<file path="config.mk">
export PLATFORM = asap7
export DESIGN_NAME = dice_round_display
export DESIGN_NICKNAME = d
export VERILOG_FILES = /design/src/rtl/dice_round_display_pkg.sv /design/src/rtl/dice_round_display_classify.sv /design/src/rtl/dice_round_display.sv
export SDC_FILE = /design/constraint.sdc
export NUM_CORES = 1
export LEC_CHECK = 0
export BUFFER_PORTS_ARGS = -buffer_cell BUFx2_ASAP7_75t_R
export CORE_MARGIN = 2
export CORE_UTILIZATION = 55
export CORNER = TC
export DETAILED_ROUTE_END_ITERATION = 10
export PLACE_DENSITY = 0.75
export SLEW_MARGIN = 20
export SYNTH_ARGS = -nofsm -noshare
export SYNTH_HDL_FRONTEND = slang
export SYNTH_SLANG_ARGS = --single-unit
</file>
<file path="constraint.sdc">
# times in ps, capacitances in fF
create_clock -name clk -period 529 [get_ports clk]
set_input_delay 52.9 -clock clk [delete_from_list [all_inputs] [get_ports clk]]
set_output_delay 52.9 -clock clk [all_outputs]
set_load 1 [all_outputs]
</file>
<file path="src/rtl/dice_round_display_pkg.sv">
// Shared types for the dice round display: face width, pattern codes, FSM states
// and the legal-face test used by the capture logic.
package dice_round_display_pkg;

  localparam int FACE_W = 3;

  typedef logic [FACE_W-1:0] face_t;

  typedef enum logic [1:0] {
    PAT_NORMAL    = 2'b00,
    PAT_PASCH     = 2'b01,
    PAT_THREE     = 2'b10,
    PAT_SPECIAL21 = 2'b11
  } pattern_e;

  typedef enum logic [1:0] {
    ST_IDLE    = 2'b00,
    ST_COLLECT = 2'b01,
    ST_RESULT  = 2'b10
  } state_e;

  // A die can only show 1..6; the 3-bit codes 0 and 7 mark a faulty roller.
  function automatic logic face_legal(input face_t f);
    return (f != 3'd0) && (f != 3'd7);
  endfunction

endpackage

</file>
<file path="src/rtl/dice_round_display_classify.sv">
// Combinational round classifier: enabled faces -> display digit, pattern code and
// unsaturated sum. Priority: SPECIAL21, PASCH, THREE, NORMAL.
module dice_round_display_classify
  import dice_round_display_pkg::*;
#(
  parameter int NUM_DICE = 2,
  parameter int SUM_W    = 5
) (
  input  logic [NUM_DICE*FACE_W-1:0] faces,
  input  logic [NUM_DICE-1:0]        mask,
  output logic [3:0]                 digit,
  output pattern_e                   pattern,
  output logic [SUM_W-1:0]           sum
);

  face_t            face_v;
  face_t            ref_face;
  face_t            f0;
  face_t            f1;
  logic             have_ref;
  logic             all_equal;
  logic             has_three;
  logic             special;
  logic [2:0]       n_en;
  logic [SUM_W-1:0] sum_v;
  logic [3:0]       sum_sat;

  // NOTE: every signal assigned in an always_comb gets a default at the top of the
  // block; a path that leaves one unassigned would infer a latch.
  always_comb begin
    sum_v     = '0;
    n_en      = '0;
    has_three = 1'b0;
    all_equal = 1'b1;
    have_ref  = 1'b0;
    ref_face  = '0;
    face_v    = '0;
    for (int i = 0; i < NUM_DICE; i++) begin
      face_v = faces[i*FACE_W +: FACE_W];
      if (mask[i]) begin
        sum_v = sum_v + SUM_W'(face_v);
        n_en  = n_en + 3'd1;
        if (face_v == 3'd3) has_three = 1'b1;
        if (!have_ref) begin
          ref_face = face_v;
          have_ref = 1'b1;
        end else if (face_v != ref_face) begin
          all_equal = 1'b0;
        end
      end
    end
  end

  assign f0      = faces[FACE_W-1:0];
  assign f1      = faces[2*FACE_W-1:FACE_W];
  // The 1+2 combination only exists in the two-player game with both dice in play.
  assign special = (NUM_DICE == 2) && (&mask) &&
                   (((f0 == 3'd1) && (f1 == 3'd2)) || ((f0 == 3'd2) && (f1 == 3'd1)));
  assign sum_sat = (sum_v > SUM_W'(15)) ? 4'd15 : sum_v[3:0];

  always_comb begin
    digit   = sum_sat;
    pattern = PAT_NORMAL;
    if (special) begin
      digit   = 4'd3;
      pattern = PAT_SPECIAL21;
    end else if ((n_en >= 3'd2) && all_equal) begin
      digit   = {1'b0, ref_face};
      pattern = PAT_PASCH;
    end else if (has_three) begin
      pattern = PAT_THREE;
    end
  end

  assign sum = sum_v;

endmodule

</file>
<file path="src/rtl/dice_round_display.sv">
// Round collector for NUM_DICE dice rollers: latches one roll per enabled channel,
// classifies the completed round and holds digit/pattern/sum for the display driver.
module dice_round_display
  import dice_round_display_pkg::*;
#(
  parameter int NUM_DICE       = 2,
  parameter int TIMEOUT_CYCLES = 1000,
  parameter int SUM_W          = 5
) (
  input  logic                       clk,
  input  logic                       rst_n,
  input  logic [NUM_DICE-1:0]        die_en,
  input  logic [FACE_W*NUM_DICE-1:0] dice,
  input  logic [NUM_DICE-1:0]        rolled,
  input  logic                       clear,
  output logic [3:0]                 digit,
  output logic [1:0]                 pattern,
  output logic [SUM_W-1:0]           sum,
  output logic                       result_valid,
  output logic                       busy,
  output logic                       round_abort,
  output logic [7:0]                 round_cnt,
  output logic                       face_err
);

  localparam bit TIMEOUT_EN = (TIMEOUT_CYCLES > 0);
  localparam int TIMER_W    = (TIMEOUT_CYCLES > 1) ? $clog2(TIMEOUT_CYCLES) : 1;
  localparam logic [TIMER_W-1:0] TIMER_LAST =
    TIMEOUT_EN ? TIMER_W'(TIMEOUT_CYCLES - 1) : '0;

  state_e                           state_q, state_d;
  logic [NUM_DICE-1:0]              en_lat_q, en_lat_d;
  logic [NUM_DICE-1:0]              got_q, got_d;
  logic [NUM_DICE-1:0][FACE_W-1:0]  faces_q, faces_d;
  logic [TIMER_W-1:0]               timer_q, timer_d;
  logic                             abort_d;

  logic [3:0]                       digit_q;
  pattern_e                         pattern_q;
  logic [SUM_W-1:0]                 sum_q;
  logic                             result_valid_q;
  logic                             round_abort_q;
  logic [7:0]                       round_cnt_q;
  logic                             face_err_q;

  logic [NUM_DICE-1:0]              en_eff;
  logic [NUM_DICE-1:0]              accept;
  logic [NUM_DICE-1:0]              bad_face;
  logic [NUM_DICE-1:0]              got_or;

  logic [3:0]                       cls_digit;
  pattern_e                         cls_pattern;
  logic [SUM_W-1:0]                 cls_sum;

  // In IDLE a round has not started, so the live enables decide; afterwards the
  // enables latched at the first roll stay in force until the round ends.
  assign en_eff = (state_q == ST_IDLE) ? die_en : en_lat_q;
  assign got_or = got_q | accept;

  always_comb begin
    accept   = '0;
    bad_face = '0;
    faces_d  = faces_q;
    for (int i = 0; i < NUM_DICE; i++) begin
      if (rolled[i] && en_eff[i] && (state_q != ST_RESULT)) begin
        if (face_legal(dice[i*FACE_W +: FACE_W])) begin
          accept[i]  = 1'b1;
          faces_d[i] = dice[i*FACE_W +: FACE_W];
        end else begin
          bad_face[i] = 1'b1;
        end
      end
    end
  end

  always_comb begin
    state_d  = state_q;
    en_lat_d = en_lat_q;
    got_d    = got_q;
    timer_d  = timer_q;
    abort_d  = 1'b0;
    unique case (state_q)
      ST_IDLE: begin
        if (|accept) begin
          en_lat_d = die_en;
          got_d    = accept;
          timer_d  = '0;
          state_d  = (accept == die_en) ? ST_RESULT : ST_COLLECT;
        end
      end
      ST_COLLECT: begin
        if (clear) begin
          state_d = ST_IDLE;
          got_d   = '0;
          abort_d = 1'b1;
        end else if (got_or == en_lat_q) begin
          // Completion is checked before timeout so a last-moment roll still counts.
          state_d = ST_RESULT;
          got_d   = got_or;
        end else if (TIMEOUT_EN && (timer_q == TIMER_LAST)) begin
          state_d = ST_IDLE;
          got_d   = '0;
          abort_d = 1'b1;
        end else begin
          got_d   = got_or;
          timer_d = timer_q + TIMER_W'(1);
        end
      end
      ST_RESULT: begin
        state_d = ST_IDLE;
        got_d   = '0;
      end
      default: begin
        state_d = ST_IDLE;
        got_d   = '0;
      end
    endcase
  end

  dice_round_display_classify #(
    .NUM_DICE (NUM_DICE),
    .SUM_W    (SUM_W)
  ) u_classify (
    .faces   (faces_q),
    .mask    (en_lat_q),
    .digit   (cls_digit),
    .pattern (cls_pattern),
    .sum     (cls_sum)
  );

  // NOTE: sequential state uses non-blocking assignments so every register samples
  // the pre-edge values regardless of statement order.
  always_ff @(posedge clk or negedge rst_n) begin
    if (!rst_n) begin
      state_q  <= ST_IDLE;
      en_lat_q <= '0;
      got_q    <= '0;
      faces_q  <= '0;
      timer_q  <= '0;
    end else begin
      state_q  <= state_d;
      en_lat_q <= en_lat_d;
      got_q    <= got_d;
      faces_q  <= faces_d;
      timer_q  <= timer_d;
    end
  end

  // Display registers load one cycle after the completing roll, from captured faces.
  always_ff @(posedge clk or negedge rst_n) begin
    if (!rst_n) begin
      digit_q        <= '0;
      pattern_q      <= PAT_NORMAL;
      sum_q          <= '0;
      result_valid_q <= 1'b0;
      round_abort_q  <= 1'b0;
      round_cnt_q    <= '0;
      face_err_q     <= 1'b0;
    end else begin
      result_valid_q <= (state_q == ST_RESULT);
      round_abort_q  <= abort_d;
      face_err_q     <= face_err_q | (|bad_face);
      if (state_q == ST_RESULT) begin
        digit_q     <= cls_digit;
        pattern_q   <= cls_pattern;
        sum_q       <= cls_sum;
        round_cnt_q <= round_cnt_q + 8'd1;
      end
    end
  end

  assign digit        = digit_q;
  assign pattern      = pattern_q;
  assign sum          = sum_q;
  assign result_valid = result_valid_q;
  assign busy         = (state_q != ST_IDLE);
  assign round_abort  = round_abort_q;
  assign round_cnt    = round_cnt_q;
  assign face_err     = face_err_q;

endmodule

</file>
==> results of run 1 <==
## cells by family after synthesis
group,count (synthesis),synth area share (%)
compound gates,78,22.5
xor+xnor,12,4.91
fa+ha+maj,2,0.856
buf+inv,62,8.07
flops,43,41.6
other cells,2,0.223
simple gates,88,21.8
## stage by stage
stage / total power (W) / worst slack [ps]
after global routing: 0.000449 / 173
after floorplan: 0.000352 / 196
after global placement: 0.000382 / 194
final: 0.000430 / 181
after CTS: 0.000432 / 183
after detailed placement: 0.000384 / 191
## layer usage
metal | up-vias | GRT usage [%]
M7 | - | 0
M6 | 0 | 0
M5 | 0 | 1.50
M4 | 24 | 2.12
M3 | 143 | 11.8
M2 | 1529 | 13.0
M1 | 1075 | -
## flip-flops by register name (all words and copies together) (netlist names), 2 cells and up
signal,cells
digit,4
en_lat_q,2
faces_q,6
got_q,2
pattern,2
round_cnt,8
state_q,2
sum,4
timer_q,10
## final timing paths
check | from | end | slack, ps
setup / recovery | state_q[1] | got_q[0] | 181
hold / removal | dice[3] | faces_q[4] | 7
setup reg to reg | state_q[1] | got_q[0] | 181
hold reg to reg | digit[2] | digit[2] | 55
max in group asynchronous | rst_n | faces_q[2] | 459
min in group asynchronous | rst_n | faces_q[1] | 16
## final cells by class
cell class	count	area, sq um
tap	60	1.75
clock inverter	3	0.292
clock buffer	5	0.365
multi-input combinational	180	19.6
sequential	43	16.3
timing repair buffer	34	2.48
tie	44	1.92
inverter	52	2.27
fill	389	22.8
## placed cells by master (no fill, tap or decap), types with 2 or more instances in the layout
cell type    synthesis  final
AOI211x1             2      2
DFFASRHQNx1         43     43
OR3x1               17     17
NAND3x1              2      2
INVx5                0      2
OR5x1                2      2
AO22x1               3      3
OR4x1               11     11
OAI22x1              3      3
XNOR2x2              9      9
AO211x2              2      2
NAND2x1              8      8
AOI21x1              5      5
OR2x2                5      5
AOI22x1              2      2
BUFx2                7     39
NOR2x1              10     10
TIEHIx1              1     43
OA21x2              12     12
AO21x1              26     26
OA211x2             11     11
XOR2x2               3      3
OAI21x1              7      7
AND2x2              12     12
INVx1               52     52
AND3x1              14     14
## power by group
| group | switching, W | internal [W] | leakage, nW |
|---|---|---|---|
| logic | 0.000115 | 0.000107 | 23.0 |
| clock network | 0.0000358 | 0.0000132 | 0.699 |
| registers | 0.0000405 | 0.000119 | 6.77 |
| total | 0.000191 | 0.000239 | 30.4 |
==> summary.txt, run 1 <==
Status: complete, no violations
WL M4: 72 um
Period Utilization, post-route: 65.7%
Crit-path leading delay family: compound AO/OA/AOI/OAI gates
Hold path depth: 2
Hold buffers post-CTS: 0
FFs w/ async S/R, synth: 100%
Vias in the first global route: 2515
Cell with the most instances after synthesis: INVx1
Layout Cells excl Fill: 421
Hold_ws: 7.36 ps
CP Capture Type: flip-flop
First-pass GRT wire length: 1.20 mm
Synth cell count leaders: INVx1 (52), DFFASRHQNx1 (43), AO21x1 (26), OR3x1 (17), AND3x1 (14)
Setup-failing EPs final: 0
Final Critical Period: 348 ps
Fmax: 2880 MHz
Worst Max-Slew Pin Slew: 208 ps
Congestion Overflow GR: 0
Die Span X: 12.4 um
Port buffer count: 34
Part of the Yosys area used for sequential elements: 41.6%
Die ar.: 155 sq um
Clock sinks: 43
Via count of the routed design: 2771
Worst reg2reg path depth: 6
CP Depth: 6
Top post-synthesis cells by area: DFFASRHQNx1 (42%), AO21x1 (5.8%), INVx1 (5.8%), OR3x1 (3.8%), XNOR2x2 (3.7%)
WS Path Type: flip-flop to flip-flop
CP most frequent cell: OA21x2
Setup Buffers After CTS: 0
FP Rows: 30
M3 wire length: 360 um
Routed length per instance: 1.73 um
Largest net degree at the start of global routing: 44
Resize count post-CTS: 0
Core Util, Final: 66.4%
Arrival time worst endpoint: 391 ps
P_leak: 30.4 nW
Starting Density: 57.8%
Nets@finish: 374
ANT cells: 0
Share of the synthesized area in the top cell type: 41.6%
Placed Cells: 413
Peak supply drop: 2.73 mV
Final HPWL DP: 551 um
Final Cell Area: 45.0 sq um
Pwr dens: 9550 nW/um^2
Main synth FF type: DFFASRHQNx1
Root buf cell: BUFx2
Max_cap viols: 0
Core area: 67.8 sq um
CTS tree: built
Buf/Inv on CP: 0
Max Slew Vio Count: 0
Crit path max-delay cell type: DFFASRHQNx1
Setup Skew: 5.93 ps
FF+latch count, synth: 43
Cell taking the most area after synthesis: DFFASRHQNx1
Syn Inst Count: 287
Synth-to-layout area growth: 14.9%
GP Congestion: 0.541
RSZ-0062 raised after global routing: no
Slew headroom: 35.1%
Synthesized area: 39.2 sq um
DRT M2 WL: 277 um
Crit path max fanout: 15
Cts bufs inserted: 5
Worst-path clk slew: 45 ps
Critical Path Source Type: flip-flop
Final ANT Viol Nets: 0
Ys Warns: 1
I/O Pins: 36
Syn avg cell area: 0.137 sq um
Post-DP Area: 44.4 sq um
Max Used Layer: M5
Routed WL: 727 um
H-tree depth: 2
DR iter-0 viols: 72
Cell chain of the critical path: AND3x1 -> OA21x2 -> AO21x1 -> AND4x2 -> OA211x2 -> OA21x2
Share of layout cells above drive strength 1: 29.1%
CP required: 572 ps
Die height: 12.4 um
Clock Tree Buf Depth: 2
Setup TNS: 0 ps
Worst path max stage delay: 103 ps
Hold Vio Cnt, Final: 0
Residual DRC: 0
Worst-Skew Late Latency: 58 ps
DR vias/cell: 6.58
Worst hold path class: input pin to flip-flop
Pre-antenna DRT Iters: 2
Total GRT Usage: 5.84%
Count of cell types in the netlist: 42
Power figures use the tool's default switching activity.
==> run 2: changes to the inputs <==
==> constraint.sdc (replaced) <==
# times in ps, capacitances in fF
create_clock -name clk -period 350 [get_ports clk]
set_input_delay 35 -clock clk [delete_from_list [all_inputs] [get_ports clk]]
set_output_delay 35 -clock clk [all_outputs]
set_load 1 [all_outputs]
==> summary.txt, run 2 (synthesis gave the netlist of run 1 again) <==
Hold Vio Cnt, Final: 0 (unchanged)
P_leak: 32.1 nW (+5.6%)
Final Cell Area: 46.2 sq um (+2.6%)
Setup TNS: 0 ps (unchanged)
CP Capture Type: flip-flop
Post-route worst setup slack: 17.3 ps (-164 ps)
Slew headroom: 41.5% (+6.4 points)
Resize count post-CTS: 0 (unchanged)
Critical Path Source Type: flip-flop
Crit path max fanout: 15 (unchanged)
Largest net degree at the start of global routing: 44 (unchanged)
Setup Skew: 6.36 ps (+0.430 ps)
Final ANT Viol Nets: 0 (unchanged)
Worst-Skew Late Latency: 57 ps (about the same)
ANT cells: 0 (unchanged)
DR vias/cell: 6.44 (-2.2%)
Residual DRC: 0 (unchanged)
Crit-path leading delay family: compound AO/OA/AOI/OAI gates
Via count of the routed design: 2795 (+0.87%)
FF/Latch Area: 16.3 sq um (unchanged)
Port buffer count: 34 (unchanged)
WL M4: 73 um (+1.4%)
Synth-to-layout area growth: 17.9%
Status: complete, no violations
Worst path max stage delay: 93 ps (-10 ps)
Max Slew Vio Count: 0 (unchanged)
DRT M2 WL: 284 um (+2.5%)
Overall Power: 0.000674 W (+57%)
RSZ-0062 raised after global routing: no
Final Critical Period: 333 ps (-14.9 ps)
Worst hold path class: input pin to async pin
Share of layout cells above drive strength 1: 31.6% (+2.5 points)
GP Congestion: 0.552 (+2.0%)
Core area: 67.8 sq um (unchanged)
Period Utilization, post-route: 95.0% (+29 points)
I/O Pins: 36 (unchanged)
Cell chain of the critical path: AND3x1 -> OA21x2 -> AO21x1 -> AND4x2 -> OA211x2 -> OA21x2
Worst Max-Slew Pin Slew: 187 ps (-20.4 ps)
Commonest non-fill, non-tap cell in the layout: INVx1
WS Path Type: flip-flop to flip-flop
H-tree depth: 2 (unchanged)
Pre-antenna DRT Iters: 4 (+2)
CP most frequent cell: OA21x2
Root buf cell: BUFx2
Die ar.: 155 sq um (unchanged)
Placed Cells: 422 (+2.2%)
Layout Cells excl Fill: 434 (+3.1%)
FILL cells: 369 (-5.1%)
Dpl ws: 28.1 ps (-163 ps)
Pwr dens: 14600 nW/um^2 (+53%)
First-pass GRT wire length: 1.21 mm (+0.84%)
Die Span X: 12.4 um (unchanged)
Multi-input gate area: 19.6 sq um (unchanged)
Total GRT Usage: 5.90% (+0.060 points)
FP Rows: 30 (unchanged)
Fmax: 3010 MHz (+4.5%)
Congestion Overflow GR: 0 (unchanged)
Top reg by flops: timer_q
Clock Tree Buf Depth: 2 (unchanged)
Max_cap viols: 0 (unchanged)
Routed WL: 728 um (+0.14%)
CTS tree: built
Vias in the first global route: 2520 (+0.20%)
Routed length per instance: 1.68 um (-2.9%)
Max reg flops: 10 (unchanged)
Crit path max-delay cell type: DFFASRHQNx1
Worst-path clk slew: 45 ps (about the same)
Starting Density: 57.8% (unchanged)
Buf/Inv on CP: 0 (unchanged)
Peak supply drop: 4.22 mV (+55%)
CP required: 391 ps (-181 ps)
DR iter-0 viols: 142 (+97%)
Die height: 12.4 um (unchanged)
Cts bufs inserted: 5 (unchanged)
Arrival time worst endpoint: 374 ps (-17 ps)
Post-DP Area: 45.2 sq um (+1.8%)
Clock sinks: 43 (unchanged)
Commonest non-fill, non-tap cells in the layout: INVx1 (52), BUFx2 (43), DFFASRHQNx1 (43), TIEHIx1 (43), AO21x1 (26)
Nets@finish: 387 (+3.5%)
Setup-failing EPs final: 0 (unchanged)
Final HPWL DP: 565 um (+2.6%)
M3 wire length: 347 um (-3.6%)
## run 2: worst paths after layout
kind	from	end	slack, ps	cells after the start
worst max-delay path	state_q[0]	got_q[0]	17	6
worst min-delay path	rst_n	state_q[1]	7	1
worst max register to register	state_q[0]	got_q[0]	17	6
worst min register to register	sum[3]	sum[3]	54	1
max in group asynchronous	rst_n	sum[3]	301	1
min in group clk	dice[0]	faces_q[1]	8	3
## run 2: area by class of cell
cell class / count / area share, %
multi-input cells: 180 / 42.5
flip-flops and latches: 43 / 35.3
repair buffers: 47 / 7.70
inverters: 52 / 4.92
tie cells: 44 / 4.17
well taps: 60 / 3.79
clock buffers: 6 / 1.23
clock inverters: 2 / 0.379
## run 2: what timing repair did
action,CTS,global route
hold endpoints to repair,4,0
hold buffers,4,0
setup buffers,0,0
## run 2: power breakdown
group	internal, W	switching (W)	total, W
clock network	0.0000297	0.0000513	0.0000810
registers	0.000179	0.0000445	0.000224
logic	0.000176	0.000193	0.000369
## run 2: layer usage
layer  global-route usage (%)  share of wire [%]  up-vias
M1                          -                  -     1101
M2                       13.6                 39     1516
M3                       11.6                 48      157
M4                       1.81                 10       21
M5                       1.69                3.0        0
M6                          0                  0        0
M7                          0                  0        -
## run 2: worst reg2reg max path: stages, from the launching register on
cell and delay (ps):
DFFASRHQNx1 93, AND3x1 38, OA21x2 36, AO21x1 22
AND4x2 62, OA211x2 44, OA21x2 23
## run 2: through the flow
stage	util, %	hold WS [ps]
6_report	68.1	6.83
3_3_place_gp	66.6	56.9
4_1_cts	68.1	5.73
3_5_place_dp	66.6	57.2
5_1_grt	68.1	3.68
2_1_floorplan	-	13.8
==> run 3: changes to the inputs <==
==> constraint.sdc (replaced) <==
# times in ps, capacitances in fF
create_clock -name clk -period 350 [get_ports clk]
set_input_delay 70 -clock clk [delete_from_list [all_inputs] [get_ports clk]]
set_output_delay 70 -clock clk [all_outputs]
set_load 1 [all_outputs]
==> summary.txt, run 3 (synthesis gave the netlist of run 1 again) <==
Pwr dens: 14400 nW/um^2 (-1.1%)
P_leak: 31.8 nW (-1.2%)
Resize count post-CTS: 0 (unchanged)
Peak supply drop: 3.87 mV (-8.4%)
CP Capture Type: output port
Logic pwr share: 55.8% (+1.0 points)
Die height: 12.4 um (unchanged)
Via count of the routed design: 2766 (-1.0%)
First-pass GRT wire length: 1.17 mm (-3.3%)
Final ANT Viol Nets: 0 (unchanged)
Synth-to-layout area growth: 17.0%
Worst-Skew Late Latency: 56 ps (about the same)
Setup-failing EPs final: 0 (unchanged)
Residual DRC: 0 (unchanged)
Fmax: 2980 MHz (-0.96%)
Congestion Overflow GR: 0 (unchanged)
Vias in the first global route: 2470 (-2.0%)
GP Congestion: 0.555 (+0.65%)
Setup Buffers After CTS: 0 (unchanged)
Slew headroom: 40.0% (-1.5 points)
R2R Setup Slk: 16 ps (about the same)
Worst reg2reg path depth: 6 (unchanged)
Starting Density: 57.8% (unchanged)
Crit path max fanout: 13 (-2)
Setup TNS: 0 ps (unchanged)
Worst Max-Slew Pin Slew: 192 ps (+4.91 ps)
Commonest non-fill, non-tap cell in the layout: INVx1
Routed length per instance: 1.68 um (about the same)
H-tree depth: 2 (unchanged)
RSZ-0062 raised after global routing: no
CP required: 280 ps (-111 ps)
Clock Tree Buf Depth: 2 (unchanged)
Hold_ws: 27.2 ps (+20.3 ps)
Port buffer count: 34 (unchanged)
Max reg flops: 10 (unchanged)
Worst-path clk slew: 41 ps (-3 ps)
DR iter-0 viols: 70 (-51%)
Internal Power: 0.000374 W (-2.8%)
Nets@finish: 384 (-0.78%)
Core area: 67.8 sq um (unchanged)
Max_cap viols: 0 (unchanged)
Period Utilization, post-route: 96.0% (+0.92 points)
Worst R2R Start: state_q[0]
Hold path depth: 2
P_sw: 0.000288 W (-0.51%)
Total GRT Usage: 5.75% (-0.15 points)
Root buf cell: BUFx2
Cts bufs inserted: 5 (unchanged)
Top reg by flops: timer_q
Critical R2R Capture: got_q[0]
Clock share of power: 10.3% (-1.7 points)
Fraction of power spent switching nets: 43.5% (+0.56 points)
ANT cells: 0 (unchanged)
Share of layout cells above drive strength 1: 31.0% (-0.55 points)
Commonest non-fill, non-tap cells in the layout: INVx1 (52), DFFASRHQNx1 (43), TIEHIx1 (43)
Pre-antenna DRT Iters: 4 (unchanged)
Hold endpoint: faces_q[4]
Routed WL: 723 um (-0.69%)
Setup Skew: 5.11 ps (-1.25 ps)
I/O Pins: 36 (unchanged)
Final Critical Period: 336 ps (+3.21 ps)
Hold Vio Cnt, Final: 0 (unchanged)
Register share of total power: 33.9% (+0.7 points)
WS Path Type: flip-flop to output port
Worst hold path class: input pin to flip-flop
Post-route worst setup slack: 14.1 ps (-3.21 ps)
Arrival time worst endpoint: 266 ps (-108 ps)
CTS tree: built
Dpl ws: 25.3 ps (-2.74 ps)
FP Rows: 30 (unchanged)
Status: complete, no violations
Max Slew Vio Count: 0 (unchanged)
Hold Crit Start: dice[3]
Largest net degree at the start of global routing: 44 (unchanged)
Critical Path Source Type: flip-flop
Hold buffers post-CTS: 0 (-4)
DR vias/cell: 6.42 (-0.35%)
Clock sinks: 43 (unchanged)
Final HPWL DP: 564 um (-0.12%)
Die ar.: 155 sq um (unchanged)
Die Span X: 12.4 um (unchanged)
run 3: cell count changes in the layout (fill, tap and decap cells not counted), sizes merged:
cell / change
INV: +1
BUF: -4
run 3: worst max-delay path by stage:
stage | from | end | slack (ps) | cells after the start
floorplan | en_lat_q[0] | digit[2] | 17 | 9
global placement | state_q[0] | got_q[0] | 29 | 6
detailed placement | state_q[0] | timer_q[7] | 25 | 6
CTS | state_q[1] | busy | 13 | 4
global route | state_q[1] | busy | 1 | 4
finish | state_q[1] | busy | 14 | 4
run 3: cell type report:
cell class / count / area [sq um]
Multi-Input combinational cell: 180 / 19.6
Tie cell: 44 / 1.92
Inverter: 52 / 2.27
Timing Repair Buffer: 44 / 3.35
Sequential cell: 43 / 16.3
Tap cell: 60 / 1.75
Fill cell: 395 / 22.0
Clock buffer: 5 / 0.365
Clock inverter: 3 / 0.233
run 3: critical path: stages (launching register included):
cell         delay, ps
DFFASRHQNx1         74
BUFx3               34
AND2x2              40
INVx1               33
BUFx2               28
run 3: power by group through the flow:
stage	registers, W	logic (W)	clock network [W]
floorplan	0.000222	0.000310	0
global placement	0.000228	0.000367	0
detailed placement	0.000229	0.000371	0
CTS	0.000224	0.000371	0.0000701
global route	0.000228	0.000390	0.0000738
finish	0.000224	0.000369	0.0000683
run 3: metal layers:
metal,wire (um),GRT usage [%],part of all wire [%],up-vias
M1,-,-,-,1095
M2,266,13.3,37,1476
M3,348,11.2,48,174
M4,85,2.04,12,21
M5,23,1.58,3.2,0
M6,0,0,0,0
M7,0,0,0,-
run 3: per-stage QoR:
stage | instances | utilization (%) | total power [W] | area [sq um]
6_report | 431 | 67.6 | 0.000662 | 45.8
5_1_grt | 431 | 67.6 | 0.000691 | 45.8
4_1_cts | 431 | 67.6 | 0.000665 | 45.8
3_5_place_dp | 423 | 66.7 | 0.000599 | 45.2
3_3_place_gp | 423 | 66.7 | 0.000595 | 45.2
2_1_floorplan | 329 | - | 0.000532 | 41.0
